--- src/rtl/lsu_pkg.sv ---
// Shared types for the load/store unit: access sizes, FSM states, memory size default
// and the request legality check used at acceptance.
package lsu_pkg;

  localparam int unsigned MEM_BYTES_DEFAULT = 512;

  typedef enum logic [1:0] {
    SZ_BYTE = 2'b00,
    SZ_HALF = 2'b01,
    SZ_WORD = 2'b10,
    SZ_RSVD = 2'b11
  } size_e;

  typedef enum logic [1:0] {
    ST_IDLE  = 2'b00,
    ST_READ  = 2'b01,
    ST_WRITE = 2'b10,
    ST_RESP  = 2'b11
  } state_e;

  // Reserved size, misalignment or out-of-range address rejects the access.
  function automatic logic req_error(input size_e size, input logic [31:0] addr,
                                     input int unsigned mem_bytes);
    logic bad;
    case (size)
      SZ_HALF: bad = addr[0];
      SZ_WORD: bad = |addr[1:0];
      SZ_RSVD: bad = 1'b1;
      default: bad = 1'b0;
    endcase
    return bad | (addr >= mem_bytes);
  endfunction

endpackage

--- src/rtl/lsu_if.sv ---
// CPU request/response bus and word-wide memory bus of the load/store unit.
// Both are level signals; the CPU side handshakes with ReqValid/ReqReady only.
interface lsu_cpu_if;
  logic        ReqValid;
  logic        ReqReady;
  logic        ReqWrite;
  logic [1:0]  ReqSize;
  logic        ReqSigned;
  logic [31:0] ReqAddr;
  logic [31:0] ReqWData;
  logic        RespValid;
  logic [31:0] RespRData;
  logic        RespErr;

  modport master (
    output ReqValid, ReqWrite, ReqSize, ReqSigned, ReqAddr, ReqWData,
    input  ReqReady, RespValid, RespRData, RespErr
  );
  modport slave (
    input  ReqValid, ReqWrite, ReqSize, ReqSigned, ReqAddr, ReqWData,
    output ReqReady, RespValid, RespRData, RespErr
  );
endinterface

interface lsu_mem_if;
  logic        MemRD;
  logic        MemWR;
  logic [31:0] MemAddr;
  logic [31:0] MemDataOut;
  logic [31:0] MemDataIn;

  modport master (
    output MemRD, MemWR, MemAddr, MemDataOut,
    input  MemDataIn
  );
  modport slave (
    input  MemRD, MemWR, MemAddr, MemDataOut,
    output MemDataIn
  );
endinterface

--- src/rtl/lsu_align.sv ---
// Big-endian lane logic: load extraction with sign/zero extension and sub-word store merge.
// Purely combinational.
module lsu_align
  import lsu_pkg::*;
(
  input  logic [31:0] rd_word_i,
  input  logic [15:0] wdata_i,
  input  logic [1:0]  off_i,
  input  size_e       size_i,
  input  logic        signed_i,
  output logic [31:0] load_data_o,
  output logic [31:0] merged_o
);

  logic [4:0]  byte_sh;
  logic [4:0]  half_sh;
  logic [31:0] byte_word;
  logic [31:0] half_word;
  logic [31:0] mask;
  logic [31:0] ins;

  // Offset 0 is the most significant lane, so shift counts run downward.
  assign byte_sh   = {~off_i, 3'b000};
  assign half_sh   = off_i[1] ? 5'd0 : 5'd16;
  assign byte_word = rd_word_i >> byte_sh;
  assign half_word = rd_word_i >> half_sh;

  always_comb begin
    load_data_o = rd_word_i;
    mask        = 32'hFFFF_FFFF;
    ins         = 32'h0;
    case (size_i)
      SZ_BYTE: begin
        load_data_o = {{24{signed_i & byte_word[7]}}, byte_word[7:0]};
        mask        = 32'h0000_00FF << byte_sh;
        ins         = {24'h0, wdata_i[7:0]} << byte_sh;
      end
      SZ_HALF: begin
        load_data_o = {{16{signed_i & half_word[15]}}, half_word[15:0]};
        mask        = 32'h0000_FFFF << half_sh;
        ins         = {16'h0, wdata_i} << half_sh;
      end
      default: begin
        load_data_o = rd_word_i;
      end
    endcase
    merged_o = (rd_word_i & ~mask) | (ins & mask);
  end

endmodule

--- src/rtl/load_store_unit.sv ---
// Single-outstanding load/store unit: load 2 cycles, word store 2, sub-word store 3 (RMW), error 1.
// ReqReady only in IDLE; requests arriving while busy are ignored, responses cannot be stalled.
module load_store_unit
  import lsu_pkg::*;
#(
  parameter int unsigned MEM_BYTES = MEM_BYTES_DEFAULT
) (
  input  logic      CLK,
  input  logic      Reset,
  lsu_cpu_if.slave  cpu,
  lsu_mem_if.master mem
);

  state_e      state_q, state_d;
  logic [1:0]  off_q, off_d;
  size_e       size_q, size_d;
  logic        signed_q, signed_d;
  logic        write_q, write_d;
  logic [15:0] wdata_q, wdata_d;
  logic        rd_q, rd_d;
  logic        wr_q, wr_d;
  logic        vld_q, vld_d;
  logic        err_q, err_d;
  logic [31:0] rdata_q, rdata_d;
  logic [31:0] maddr_q, maddr_d;
  logic [31:0] mdout_q, mdout_d;

  logic [31:0] load_data;
  logic [31:0] merged;
  size_e       req_size;

  assign req_size = size_e'(cpu.ReqSize);

  lsu_align u_align (
    .rd_word_i   (mem.MemDataIn),
    .wdata_i     (wdata_q),
    .off_i       (off_q),
    .size_i      (size_q),
    .signed_i    (signed_q),
    .load_data_o (load_data),
    .merged_o    (merged)
  );

  always_comb begin
    state_d  = state_q;
    off_d    = off_q;
    size_d   = size_q;
    signed_d = signed_q;
    write_d  = write_q;
    wdata_d  = wdata_q;
    err_d    = err_q;
    rdata_d  = rdata_q;
    maddr_d  = maddr_q;
    mdout_d  = mdout_q;
    case (state_q)
      ST_IDLE: begin
        if (cpu.ReqValid) begin
          off_d    = cpu.ReqAddr[1:0];
          size_d   = req_size;
          signed_d = cpu.ReqSigned;
          write_d  = cpu.ReqWrite;
          wdata_d  = cpu.ReqWData[15:0];
          maddr_d  = {cpu.ReqAddr[31:2], 2'b00};
          if (req_error(req_size, cpu.ReqAddr, MEM_BYTES)) begin
            state_d = ST_RESP;
            err_d   = 1'b1;
            rdata_d = 32'h0;
          end else if (cpu.ReqWrite && req_size == SZ_WORD) begin
            state_d = ST_WRITE;
            mdout_d = cpu.ReqWData;
          end else begin
            state_d = ST_READ;
          end
        end
      end
      ST_READ: begin
        if (write_q) begin
          state_d = ST_WRITE;
          mdout_d = merged;
        end else begin
          state_d = ST_RESP;
          rdata_d = load_data;
          err_d   = 1'b0;
        end
      end
      ST_WRITE: begin
        state_d = ST_RESP;
        rdata_d = 32'h0;
        err_d   = 1'b0;
      end
      default: state_d = ST_IDLE;
    endcase
    // Strobes come straight from flops so the memory never sees decode glitches.
    rd_d  = (state_d == ST_READ);
    wr_d  = (state_d == ST_WRITE);
    vld_d = (state_d == ST_RESP);
  end

  always_ff @(posedge CLK or posedge Reset) begin
    if (Reset) begin
      state_q  <= ST_IDLE;
      off_q    <= 2'b00;
      size_q   <= SZ_BYTE;
      signed_q <= 1'b0;
      write_q  <= 1'b0;
      wdata_q  <= 16'h0;
      rd_q     <= 1'b0;
      wr_q     <= 1'b0;
      vld_q    <= 1'b0;
      err_q    <= 1'b0;
      rdata_q  <= 32'h0;
      maddr_q  <= 32'h0;
      mdout_q  <= 32'h0;
    end else begin
      state_q  <= state_d;
      off_q    <= off_d;
      size_q   <= size_d;
      signed_q <= signed_d;
      write_q  <= write_d;
      wdata_q  <= wdata_d;
      rd_q     <= rd_d;
      wr_q     <= wr_d;
      vld_q    <= vld_d;
      err_q    <= err_d;
      rdata_q  <= rdata_d;
      maddr_q  <= maddr_d;
      mdout_q  <= mdout_d;
    end
  end

  assign cpu.ReqReady   = (state_q == ST_IDLE);
  assign cpu.RespValid  = vld_q;
  assign cpu.RespRData  = rdata_q;
  assign cpu.RespErr    = err_q;
  assign mem.MemRD      = rd_q;
  assign mem.MemWR      = wr_q;
  assign mem.MemAddr    = maddr_q;
  assign mem.MemDataOut = mdout_q;

endmodule

--- src/flat_wrapper.sv ---
// flat-port wrapper written by rule: the top's interface ports become plain ports
module load_store_unit_flat import lsu_pkg::*;
#(
  parameter int unsigned MEM_BYTES = MEM_BYTES_DEFAULT
)
  (CLK, Reset, cpu_ReqValid, cpu_ReqWrite, cpu_ReqSize, cpu_ReqSigned, cpu_ReqAddr, cpu_ReqWData, cpu_ReqReady, cpu_RespValid, cpu_RespRData, cpu_RespErr, mem_MemRD, mem_MemWR, mem_MemAddr, mem_MemDataOut, mem_MemDataIn);
  lsu_cpu_if cpu_i ();
  lsu_mem_if mem_i ();
  input  logic CLK;
  input  logic Reset;
  input wire logic [$bits(cpu_i.ReqValid)-1:0] cpu_ReqValid;
  input wire logic [$bits(cpu_i.ReqWrite)-1:0] cpu_ReqWrite;
  input wire logic [$bits(cpu_i.ReqSize)-1:0] cpu_ReqSize;
  input wire logic [$bits(cpu_i.ReqSigned)-1:0] cpu_ReqSigned;
  input wire logic [$bits(cpu_i.ReqAddr)-1:0] cpu_ReqAddr;
  input wire logic [$bits(cpu_i.ReqWData)-1:0] cpu_ReqWData;
  output wire logic [$bits(cpu_i.ReqReady)-1:0] cpu_ReqReady;
  output wire logic [$bits(cpu_i.RespValid)-1:0] cpu_RespValid;
  output wire logic [$bits(cpu_i.RespRData)-1:0] cpu_RespRData;
  output wire logic [$bits(cpu_i.RespErr)-1:0] cpu_RespErr;
  output wire logic [$bits(mem_i.MemRD)-1:0] mem_MemRD;
  output wire logic [$bits(mem_i.MemWR)-1:0] mem_MemWR;
  output wire logic [$bits(mem_i.MemAddr)-1:0] mem_MemAddr;
  output wire logic [$bits(mem_i.MemDataOut)-1:0] mem_MemDataOut;
  input wire logic [$bits(mem_i.MemDataIn)-1:0] mem_MemDataIn;
  assign cpu_i.ReqValid = cpu_ReqValid;
  assign cpu_i.ReqWrite = cpu_ReqWrite;
  assign cpu_i.ReqSize = cpu_ReqSize;
  assign cpu_i.ReqSigned = cpu_ReqSigned;
  assign cpu_i.ReqAddr = cpu_ReqAddr;
  assign cpu_i.ReqWData = cpu_ReqWData;
  assign cpu_ReqReady = cpu_i.ReqReady;
  assign cpu_RespValid = cpu_i.RespValid;
  assign cpu_RespRData = cpu_i.RespRData;
  assign cpu_RespErr = cpu_i.RespErr;
  assign mem_MemRD = mem_i.MemRD;
  assign mem_MemWR = mem_i.MemWR;
  assign mem_MemAddr = mem_i.MemAddr;
  assign mem_MemDataOut = mem_i.MemDataOut;
  assign mem_i.MemDataIn = mem_MemDataIn;
  load_store_unit #(.MEM_BYTES(MEM_BYTES)) u_core (.CLK(CLK), .Reset(Reset), .cpu(cpu_i), .mem(mem_i));
endmodule
--- config.mk ---
export PLATFORM = ihp-sg13g2
export DESIGN_NAME = load_store_unit_flat
export DESIGN_NICKNAME = d
export VERILOG_FILES = /design/src/rtl/lsu_pkg.sv /design/src/rtl/lsu_if.sv /design/src/rtl/lsu_align.sv /design/src/rtl/load_store_unit.sv /design/src/flat_wrapper.sv
export SDC_FILE = /design/constraint.sdc
export NUM_CORES = 1
export LEC_CHECK = 0
export BUFFER_PORTS_ARGS = -buffer_cell sg13g2_buf_2
export CAP_MARGIN = 20
export CORE_UTILIZATION = 43
export DETAILED_ROUTE_END_ITERATION = 10
export PLACE_DENSITY_LB_ADDON = 0.05
export SETUP_SLACK_MARGIN = 0.4
export SLEW_MARGIN = 5
export SYNTH_ARGS = -nofsm -noshare
export SYNTH_HDL_FRONTEND = slang
export SYNTH_HIERARCHICAL = 1
export SYNTH_SLANG_ARGS = --single-unit
export TNS_END_PERCENT = 1
--- constraint.sdc ---
create_clock -name CLK -period 6.9 [get_ports CLK]
set_input_delay 0 -clock CLK [delete_from_list [all_inputs] [get_ports CLK]]
set_output_delay 0 -clock CLK [all_outputs]
set_load 0.02 [all_outputs]
* Yosys cells after proc, flatten, opt, wreduce, memory -nomap -nowiden *
Index checks and enable logic that the tools add are counted.

word-level totals
  bits in registers = 122
  input port bits = 103
  output and inout bits = 101
  word-level logic and storage cells = 77

operators by class
  order comparisons = 1
  equal/unequal tests = 15
  shift-type cells = 6
  muxes and demuxes = 25
  bitwise logic cells = 8
  reduce and logical (&&, ||, !) cells = 9

operators by type and width
  cell                                                                     count
  32-bit case mux with 2 select lines                                      4
  32-bit two-way mux                                                       7
  32-bit case mux with 3 select lines                                      1
  32-bit bitwise AND                                                       2
  32-bit by 10-bit >= comparator with 1-bit output, second input constant  1
  32-bit inverter                                                          1
  32-bit OR                                                                1
  16-bit by 5-bit left shift with 32-bit output                            1
  16-bit by 5-bit left shift with 32-bit output, first input constant      1
  8-bit by 5-bit left shift with 32-bit output                             1
  8-bit by 5-bit left shift with 32-bit output, first input constant       1
  32-bit by 5-bit right shift with 16-bit output                           1
  32-bit by 5-bit right shift with 8-bit output                            1
  2-bit == test, second input constant                                     5
  2-bit by 1-bit == test with 1-bit output, second input constant          4
  1-bit two-way mux                                                        6
  2-bit two-way mux                                                        3
  2-bit by 1-bit != test with 1-bit output, second input constant          3
  2-bit != test, second input constant                                     3
  1-bit case mux with 3 select lines                                       2
  2-bit case mux with 3 select lines                                       1
  5-bit two-way mux                                                        1
  5-bit AND reduction                                                      1
  2-bit logical NOT                                                        2
  9 further kinds                                                          10

* Depth between registers and ports, before layout *
Gate-level depths: netlist of the first run.

  depth in word-level cells = 9
  mapped depth = 8
  mapped depth without buffers = 6

* Cells and area by module *
The synthesis of the first run kept the hierarchy.

by module, submodules not included
  module           times used  cells an instance  area an instance (µm²)  seq. area each (µm²)
  load_store_unit  1           361                9425.8                  5976.6
  lsu_align        1           235                2073.1                  0.0

* Worst setup path after synthesis of the first run *
No wires, ideal clock.

  path type = register to register
  start = reg u_core.state_q[1]
  end = reg u_core.rdata_q[10], in the netlist u_core/cpu.RespRData[10]
  setup time = 0.117 ns
  data arrival time = 0.998 ns
  data required time = 6.783 ns
  setup slack = 5.785 ns
  stages on the path, launching flop included = 8
  path buffers = 2
  clock period less this slack = 1.115 ns
  path through = dfrbpq_1 -> nand2b_1 -> buf_2 -> nor2_1 -> or2_2 -> a21oi_2 -> buf_8 -> a21o_1

between the ends
  cells in the longest elaborated chain, start to end = 3
  elaborated cells between the ends (all ways) = 9
  classes of those cells = 5 x eq/ne; 1 x mux; 3 x reduce/logical

ends and longest elaborated chain
  what                                                                    line                    text
  start: declaration                                                      load_store_unit.sv:14   state_e state_q, state_d;
  start signal: assignment                                                load_store_unit.sv:115  state_q <= state_d;
  2-bit by 1-bit == test with 1-bit output, or another cell as far along  load_store_unit.sv:55   case (state_q)
  2-bit != test (no source line), or another cell as far along            n/a
  4-bit AND reduction (no source line)                                    n/a
  end signal: assignment                                                  load_store_unit.sv:125  rdata_q <= rdata_d;
  end: declaration                                                        load_store_unit.sv:24   logic [31:0] rdata_q, rdata_d;

Parallel ways exist; a longest one is shown, timed or not.
A chain may end at the register's enable or synchronous reset.

* Final worst setup path of the first run *
  start = in cpu_ReqAddr[29]
  end = reg u_core.mdout_q[19], in the netlist u_core/mem.MemDataOut[19]

between the ends
  cells in the longest elaborated chain, start to end = 4

ends and longest elaborated chain
  what                                              line                    text
  start: declaration                                flat_wrapper.sv:15      input wire logic [$bits(cpu_i.ReqAddr)-1:0] cpu_ReqAddr;
  32-bit by 10-bit >= comparator with 1-bit output  lsu_pkg.sv:31           return bad | (addr >= mem_bytes);
  1-bit OR                                          lsu_pkg.sv:31
  2-bit != test (no source line)                    n/a
  5-bit AND reduction (no source line)              n/a
  end signal: assignment                            load_store_unit.sv:127  mdout_q <= mdout_d;
  end: declaration                                  load_store_unit.sv:26   logic [31:0] mdout_q, mdout_d;

No other way between the ends.

==> results of run 1 <==
worst max-delay path: stages:
cell and delay [ps]:
dlygate4sd3_1 380, buf_2 90, nor3_1 190, nand4_1 240
nor3_2 160, a22oi_1 290, buf_1 260, buf_1 210
mux2_1 170
cell usage in the layout (no fill, tap or decap), types with 33 or more instances in the layout:
cell,count
buf_2,201
nand2_1,107
a21o_1,33
dfrbpq_1,122
mux2_1,118
a21oi_1,34
dlygate4sd3_1,94
buf_8,33
and2_1,41
buf_1,58
flip-flops by register name, indices dropped and copies added, names as in the netlist:
| signal | count |
|---|---|
| u_core/cpu.RespRData | 32 |
| u_core/mem.MemRD | 1 |
| u_core/write_q | 1 |
| u_core/mem.MemDataOut | 32 |
| u_core/state_q | 2 |
| u_core/cpu.RespErr | 1 |
| u_core/wdata_q | 16 |
| u_core/mem.MemWR | 1 |
| u_core/size_q | 2 |
| u_core/signed_q | 1 |
| u_core/cpu.RespValid | 1 |
| u_core/mem.MemAddr | 30 |
| u_core/off_q | 2 |
routing by layer:
metal	vias to the layer above	track usage, %
Metal1	2918	-
Metal2	2633	24.4
Metal3	102	17.0
Metal4	0	0.0112
Metal5	-	0
metrics by stage:
stage / hold WS [ps] / total power, W / utilization (%) / setup WS, ps / instances
detailed placement: 191 / 0.00277 / 51.5 / 5160 / 821
floorplan: 129 / 0.00239 / - / 4600 / 597
finish: 57.2 / 0.00374 / 63.3 / 5150 / 970
CTS: 35.2 / 0.00376 / 63.3 / 5140 / 970
global route: 55.5 / 0.00393 / 63.3 / 5000 / 970
global placement: 191 / 0.00276 / 51.5 / 5210 / 821
area by class of cell:
cell class	instances	area (um^2)
inverters	12	67.1
repair buffers	353	3780
clock inverters	6	32.7
tie cells	2	14.5
multi-input cells	426	5030
flip-flops and latches	122	5980
fillers	1265	9500
clock buffers	49	1500
cells by family (layout without fill, tap and decap cells):
logic type,after synthesis,after routing,share of synthesized area [%]
AO/OA/AOI/OAI,104,104,9.98
buffers and inverters,47,420,4.20
flip-flops,122,122,52.0
multiplexers,119,119,18.8
other,1,2,0.0631
AND/OR/NAND/NOR,203,203,15.0
repair_timing:
action / in CTS / in global routing
setup buffers: 0 / 0
gates resized for setup: 0 / 0
hold buffers: 94 / 0
hold endpoints to repair: 117 / 0
power by group through the flow:
stage	clock, W	combinational (W)	sequential (W)
finish	0.000953	0.00124	0.00155
global route	0.000999	0.00135	0.00159
CTS	0.000964	0.00124	0.00156
detailed placement	0	0.00121	0.00156
global placement	0	0.00120	0.00155
floorplan	0	0.000728	0.00166
path summary, 6_finish.rpt:
check                                       endpoint                from  cells past startpoint
setup reg to reg           u_core/mem.MemDataOut[19]   u_core/state_q[0]                      5
hold reg to reg                   u_core/cpu.RespErr  u_core/cpu.RespErr                      2
setup / recovery           u_core/mem.MemDataOut[19]     cpu_ReqAddr[29]                      9
max in group asynchronous   u_core/cpu.RespRData[24]               Reset                      8
min in group asynchronous      u_core/mem.MemAddr[2]               Reset                      3
hold / removal              u_core/mem.MemDataOut[8]    mem_MemDataIn[8]                      5
==> results.cfg, run 1 <==
[cts]
cts-root-buf = buf_8
clk_latency_ps = 370
tritoncts = built
path_clk_slew_ps = 20
cts_buffer_depth = 3
h-tree-depth = 5
cts_sinks = 122
cts_buffers = 49

[placement]
postPlaceCellArea_um2 = 13300
port_buffers = 201
place_hpwl_um = 23200
gp_congestion = 0.609

[floorplan]
core_area_um2 = 25900
nWellTaps = 0
start_util_pct = 44.4
num_rows = 42
die_y_um = 199
io_pins = 204
chipWidth_um = 199
dieArea_um2 = 39400

[sta]
finalSetupTns_ps = 0
final.period_utilization_pct = 25.4
slew_headroom_pct = 83.0
rsz0062_at_grt = false
hold_viol = 0
drv_fanout = 1
worst_pin_slew_ps = 426
post-route-min-period_ps = 1750
fmax_mhz = 571
fin_skew_ps = 8.37
slew_viol_final = 0
setup_violations = 0

[detailed_routing]
top_layer = Metal4
drt_first_pass_iters = 5
antenna_left = 0
wl_metal3_um = 14000
first_iter_violations = 248
wl_per_cell_um = 30.8
drc_errors = 0
viasPerCell = 5.83
num_vias = 5653
drt-metal2-wl_um = 15300
wirelength_um = 29900
route.metal4.wl_um = 570

[global_routing]
antenna_found_initial = 0
grt_use_total_pct = 10.2
grt_start_max_net_pins = 17
overflow = 0
grt_pass1_wl_um = 45200
grt_pass1_vias = 6233

[synthesis]
synth_cells = 596
synth_most_common_cell = dfrbpq_1
yosysSeqAreaShare_pct = 52.0
synth_common_cells = 122 x dfrbpq_1, 118 x mux2_1, 107 x nand2_1, 41 x and2_1, 34 x a21oi_1
yosysUniqueCellTypes = 35
avgSynthCellArea_um2 = 19.3
syn_area_um2 = 11500
synth_top_area_cell = dfrbpq_1
synth-warning-count = 5
synthTopCellsByArea = dfrbpq_1 52%, mux2_1 19%, nand2_1 6.8%, a21o_1 3.6%, and2_1 3.2%
synth_seq_cells = 122
synth_ff_type = dfrbpq_1
yosysTopAreaCellShare_pct = 52.0

[layout]
drive_gt1_share_pct = 27.4
diodes = 0
final_cell_area_um2 = 16400
area_growth_pct = 42.7
finalNetCount = 1069

[setup_path]
worstSetupEndpointType = register
critical_path.max_fanout = 8
crit_arrival_ps = 2000
cp.required_ps = 7150
cp-start-kind = primary input
reg2reg_slack_ps = 5150
crit_type = in2reg

[power]
peakVddDrop_mv = 8.72
combPwrFrac_pct = 33.0
power_density_nw_per_um2 = 228
p_clk_share_pct = 25.5
swShare_pct = 27.8
power_switching_w = 0.00104
p_leak_nw = 745
p_int_w = 0.00270
p_seq_share_pct = 41.5

[outcome]
violations = fanout limit
status = finished with violations

[hold_path]
min_path_type = in2reg

[run]
maxCapViolCount = 0
No activity file was read; power rests on OpenSTA's default activity.
==> inputs of run 2 (changes only) <==
- clock period: 6.9 -> 1.8 ns (I/O delays scaled with it)
==> run 2 against run 1 <==
Compared with the run above: critical path type unchanged; setup slack worse by 4700 ps; clock skew fell by 2.1 ps; clock power rose to 3.8 times the previous value; combinational power increased to 3.9 times the previous value; flip-flop and latch count unchanged; first-iteration DRC count grew 25%; the flow still finishes with violations (fanout limit); via count up 0.16%.
==> results.cfg, run 2 (synthesized netlist as in run 1, its figures left out) <==
[hold_path]
hold_start = mem_MemDataIn[5]
min_path_type = in2reg

[sta]
slew_headroom_pct = 87.7
fin_ws_ps = 446
worst_pin_slew_ps = 310
fin_skew_ps = 6.28
slew_viol_final = 0
post-route-min-period_ps = 1350
final.period_utilization_pct = 75.2
rsz0062_at_grt = true
hold_viol = 0
fmax_mhz = 738
setup_violations = 0
drv_fanout = 1
finalSetupTns_ps = 0

[setup_path]
timing.rr.start = u_core/state_q[1]
crit_type = in2reg
critical_path.max_fanout = 8
crit_arrival_ps = 1600
worstSetupEndpointType = register
cp.required_ps = 2040
crit_start = cpu_ReqAddr[9]
cp-start-kind = primary input

[layout]
area_growth_pct = 43.0
layout_commonest_cell = buf_2
final_cell_mix = 208 x buf_2, 122 x dfrbpq_1, 118 x mux2_1, 105 x nand2_1, 89 x dlygate4sd3_1
finalNetCount = 1076
stdcell_count = 977
diodes = 0
drive_gt1_share_pct = 28.6
fin_util_pct = 63.5

[floorplan]
start_util_pct = 44.4
io_pins = 204
core_area_um2 = 25900
die_y_um = 199
num_rows = 42
dieArea_um2 = 39400
nWellTaps = 0
chipWidth_um = 199

[cts]
cts-root-buf = buf_8
cts_sinks = 122
h-tree-depth = 5
cts_buffer_depth = 3
clk_latency_ps = 370
path_clk_slew_ps = 20
tritoncts = built
cts_buffers = 49

[power]
peakVddDrop_mv = 15.9
power_density_nw_per_um2 = 876
power_w = 0.0144
p_leak_nw = 736

[global_routing]
grt_pass1_vias = 6181
grt_use_total_pct = 10.3
overflow = 0
antenna_found_initial = 0
grt_start_max_net_pins = 17
grt_pass1_wl_um = 45900

[placement]
place_hpwl_um = 23200
gp_congestion = 0.602
dp_slack_ps = 337
port_buffers = 201
place_inst = 832

[detailed_routing]
drt_first_pass_iters = 5
antenna_left = 0
wl_per_cell_um = 30.8
viasPerCell = 5.80
wirelength_um = 30100
drc_errors = 0
num_vias = 5662
first_iter_violations = 310

[run]
maxCapViolCount = 0

[outcome]
violations = fanout limit
status = finished with violations
[run 2: power breakdown]
part,internal [W],total [W],switching [W]
clock,0.00264,0.00366,0.00102
sequential,0.00542,0.00595,0.000526
combinational,0.00233,0.00479,0.00247
[run 2: metrics by stage]
step,hold slack (ps),instance area [um^2]
2_1_floorplan,129,11500
3_3_place_gp,194,13400
3_5_place_dp,192,13400
4_1_cts,1.94,16400
5_1_grt,5.17,16400
6_report,3.40,16400
[run 2: critical path: stages]
cell and delay, ps:
dlygate4sd3_1 360, buf_2 90, nor4_2 180, nand4_1 150
buf_2 110, nor3_2 110, a22oi_1 90, buf_2 150
buf_1 180, mux2_1 170
[run 2: worst paths after layout]
kind	endpoint	slack, ps	depth (start not counted)
min in group asynchronous	u_core/mem.MemAddr[19]	300	3
max reg2reg	u_core/mem.MemDataOut[26]	450	6
max	u_core/mem.MemDataOut[30]	450	10
min reg2reg	u_core/cpu.RespErr	290	2
max in group asynchronous	u_core/mem.MemDataOut[20]	980	5
min	u_core/cpu.RespRData[5]	3	5
[run 2: final cells by class]
type / count / area, um^2
multi-input combinational: 426 / 5050
tie: 2 / 14.5
fill: 1270 / 9460
clock inverter: 6 / 32.7
clock buffer: 49 / 1500
timing repair buffer: 360 / 3800
inverter: 12 / 68.9
sequential: 122 / 5980
[run 2: routing by layer]
layer | vias up | track usage (%) | routed length, um
Metal5 | - | 0 | 17
Metal2 | 2618 | 25.6 | 15600
Metal3 | 118 | 16.4 | 13700
Metal4 | 5 | 0.281 | 701
Metal1 | 2921 | - | -
[run 2: repair_timing]
action / 4_1_cts / 5_1_grt
setup buffers: 0 / 1
endpoints found under the setup margin: 16 / 84
hold buffers: 89 / 0
resized for setup: 1 / 7
hold endpoints to repair: 110 / 0
pin swaps: 0 / 1
==> inputs of run 3 (changes only) <==
- clock period: 1.8 -> 1.3 ns (I/O delays scaled with it)
==> run 3 against run 2 <==
Compared with the run above: the run still ends with fanout limit unresolved; clock power is 39% higher; setup slack worse by 270 ps; die area stayed put; critical endpoint is now u_core/mem.MemDataOut[25].
==> results.cfg, run 3 (synthesized netlist as in run 1, its figures left out) <==
[outcome]
status = finished with violations
violations = fanout limit

[power]
power_switching_w = 0.00574
swShare_pct = 27.8
p_seq_share_pct = 40.3
peakVddDrop_mv = 18.0
p_clk_share_pct = 24.5
power_density_nw_per_um2 = 1210
combPwrFrac_pct = 35.2
p_int_w = 0.0149
p_leak_nw = 718

[floorplan]
die_y_um = 199
nWellTaps = 0
core_area_um2 = 25900
chipWidth_um = 199
io_pins = 204
num_rows = 42
dieArea_um2 = 39400
start_util_pct = 44.4

[layout]
final_cell_mix = 224 x buf_2, 118 x mux2_1, 117 x dfrbpq_1, 99 x nand2_1, 92 x dlygate4sd3_1
num-fill-cells = 1238
regArea_um2 = 5990
diodes = 0
multiInputGateArea_um2 = 5100
finalNetCount = 1102
layout_commonest_cell = buf_2
area_growth_pct = 48.0
drive_gt1_share_pct = 33.1
fin_util_pct = 65.7

[sta]
slew_headroom_pct = 90.2
finalSetupTns_ps = 0
slew_viol_final = 0
final.period_utilization_pct = 86.1
hold_viol = 0
worst_pin_slew_ps = 246
setup_violations = 0
rsz0062_at_grt = true
drv_fanout = 1
fin_skew_ps = 9.86
post-route-min-period_ps = 1120
fmax_mhz = 893

[setup_path]
cp.required_ps = 1560
worstSetupEndpointType = register
cp-start-kind = register
cp_slowest_cell = dfrbpq_2
crit_arrival_ps = 1380
critical_path.max_fanout = 8
cp_num_buf_inv = 2
critPathTopFamily = simple AND/OR/NAND/NOR gates
worstPathCellList = nand2b_2, buf_4, a21oi_2, buf_1, nand2_1, nand2_1, mux2_1, mux2_1
cp_slowest_stage_delay_ps = 200
crit_type = reg2reg

[global_routing]
top_usage_layer = Metal2
grt_pass1_wl_um = 46200
metal4_usage_pct = 0.0673
grt_use_metal3_pct = 16.9
grtUsagemetal2_pct = 26.1
antenna_found_initial = 0
grt_use_total_pct = 10.5
grt_start_max_net_pins = 17
grt_pass1_vias = 6359
overflow = 0

[cts]
cts-root-buf = buf_8
cts_buffers = 49
cts_buffer_depth = 3
cts_sinks = 122
clk_latency_ps = 370
path_clk_slew_ps = 20
h-tree-depth = 5
tritoncts = built

[run]
maxCapViolCount = 0

[placement]
place_hpwl_um = 23600
gp_congestion = 0.598
port_buffers = 201

[detailed_routing]
drt_first_pass_iters = 4
wirelength_um = 30900
viasPerCell = 5.82
num_vias = 5837
antenna_left = 0
wl_per_cell_um = 30.8
first_iter_violations = 277
drc_errors = 0

[hold_path]
min_path_type = in2reg
-- run 3: changes by cell type in the layout (fill, tap and decap cells not counted), moves of 6 or more --
cell     change
buf_4        +7
buf_1       -13
nand2_2      +6
buf_2       +16
buf_8       +13
nand2_1      -6
-- run 3: area by class of cell --
cell class / instances / area share [%]
clock buffers: 49 / 8.84
repair buffers: 386 / 25.3
tie cells: 2 / 0.0853
clock inverters: 6 / 0.192
inverters: 12 / 0.427
flip-flops and latches: 122 / 35.2
multi-input cells: 426 / 30.0
-- run 3: path summary, 6_finish.rpt --
path / from / to / slack, ps / depth (start not counted)
worst min-delay path: mem_MemDataIn[24] / u_core/cpu.RespRData[24] / 6 / 5
min in group asynchronous: Reset / u_core/cpu.RespRData[27] / 360 / 4
worst min register to register: u_core/cpu.RespErr / u_core/cpu.RespErr / 300 / 2
worst max-delay path: u_core/size_q[0] / u_core/mem.MemDataOut[25] / 180 / 8
max in group asynchronous: Reset / u_core/cpu.RespRData[15] / 590 / 5
worst max register to register: u_core/size_q[0] / u_core/mem.MemDataOut[25] / 180 / 8
-- run 3: worst register-to-register path, delay by kind of cell, from the launching register on --
family | cells | stage delay (ps)
AOI/OAI and AO/OA | 1 | 160
DFF | 1 | 200
muxes | 2 | 190
buffers and inverters | 2 | 210
and+or+nand+nor | 3 | 230
-- run 3: per-stage QoR --
step / instance area (um^2) / setup WS, ps / instances / hold WS [ps] / total power, W
after detailed placement: 13700 / -36.0 / 845 / 191 / 0.0152
final: 17000 / 180 / 1003 / 6.33 / 0.0207
after floorplan: 11500 / 185 / 597 / 129 / 0.0127
after global placement: 13700 / 77.9 / 844 / 191 / 0.0151
after global routing: 17000 / 130 / 1003 / 4.03 / 0.0217
after CTS: 16900 / 205 / 999 / 2.40 / 0.0207
-- run 3: metal layers --
metal   part of all wire (%)  routed length [um]  vias up
Metal5                 0.055                  17        -
Metal4                   1.8                 543        2
Metal3                    46               14100       87
Metal2                    53               16200     2773
Metal1                     -                   -     2975
-- run 3: power groups by stage --
stage	clock network [W]	logic [W]	registers, W
after global routing	0.00534	0.00784	0.00848
after floorplan	0	0.00386	0.00880
after global placement	0	0.00677	0.00829
final	0.00507	0.00727	0.00832
after detailed placement	0	0.00686	0.00831
after CTS	0.00512	0.00721	0.00832
-- run 3: timing repair --
action | in CTS | in global routing
setup endpoints to repair | 120 | 118
pin swaps | 9 | 4
endpoints found under the hold margin | 111 | 1
cloned | 0 | 0
hold buffers | 91 | 1
gates resized for setup | 25 | 12
setup buffers | 8 | 3
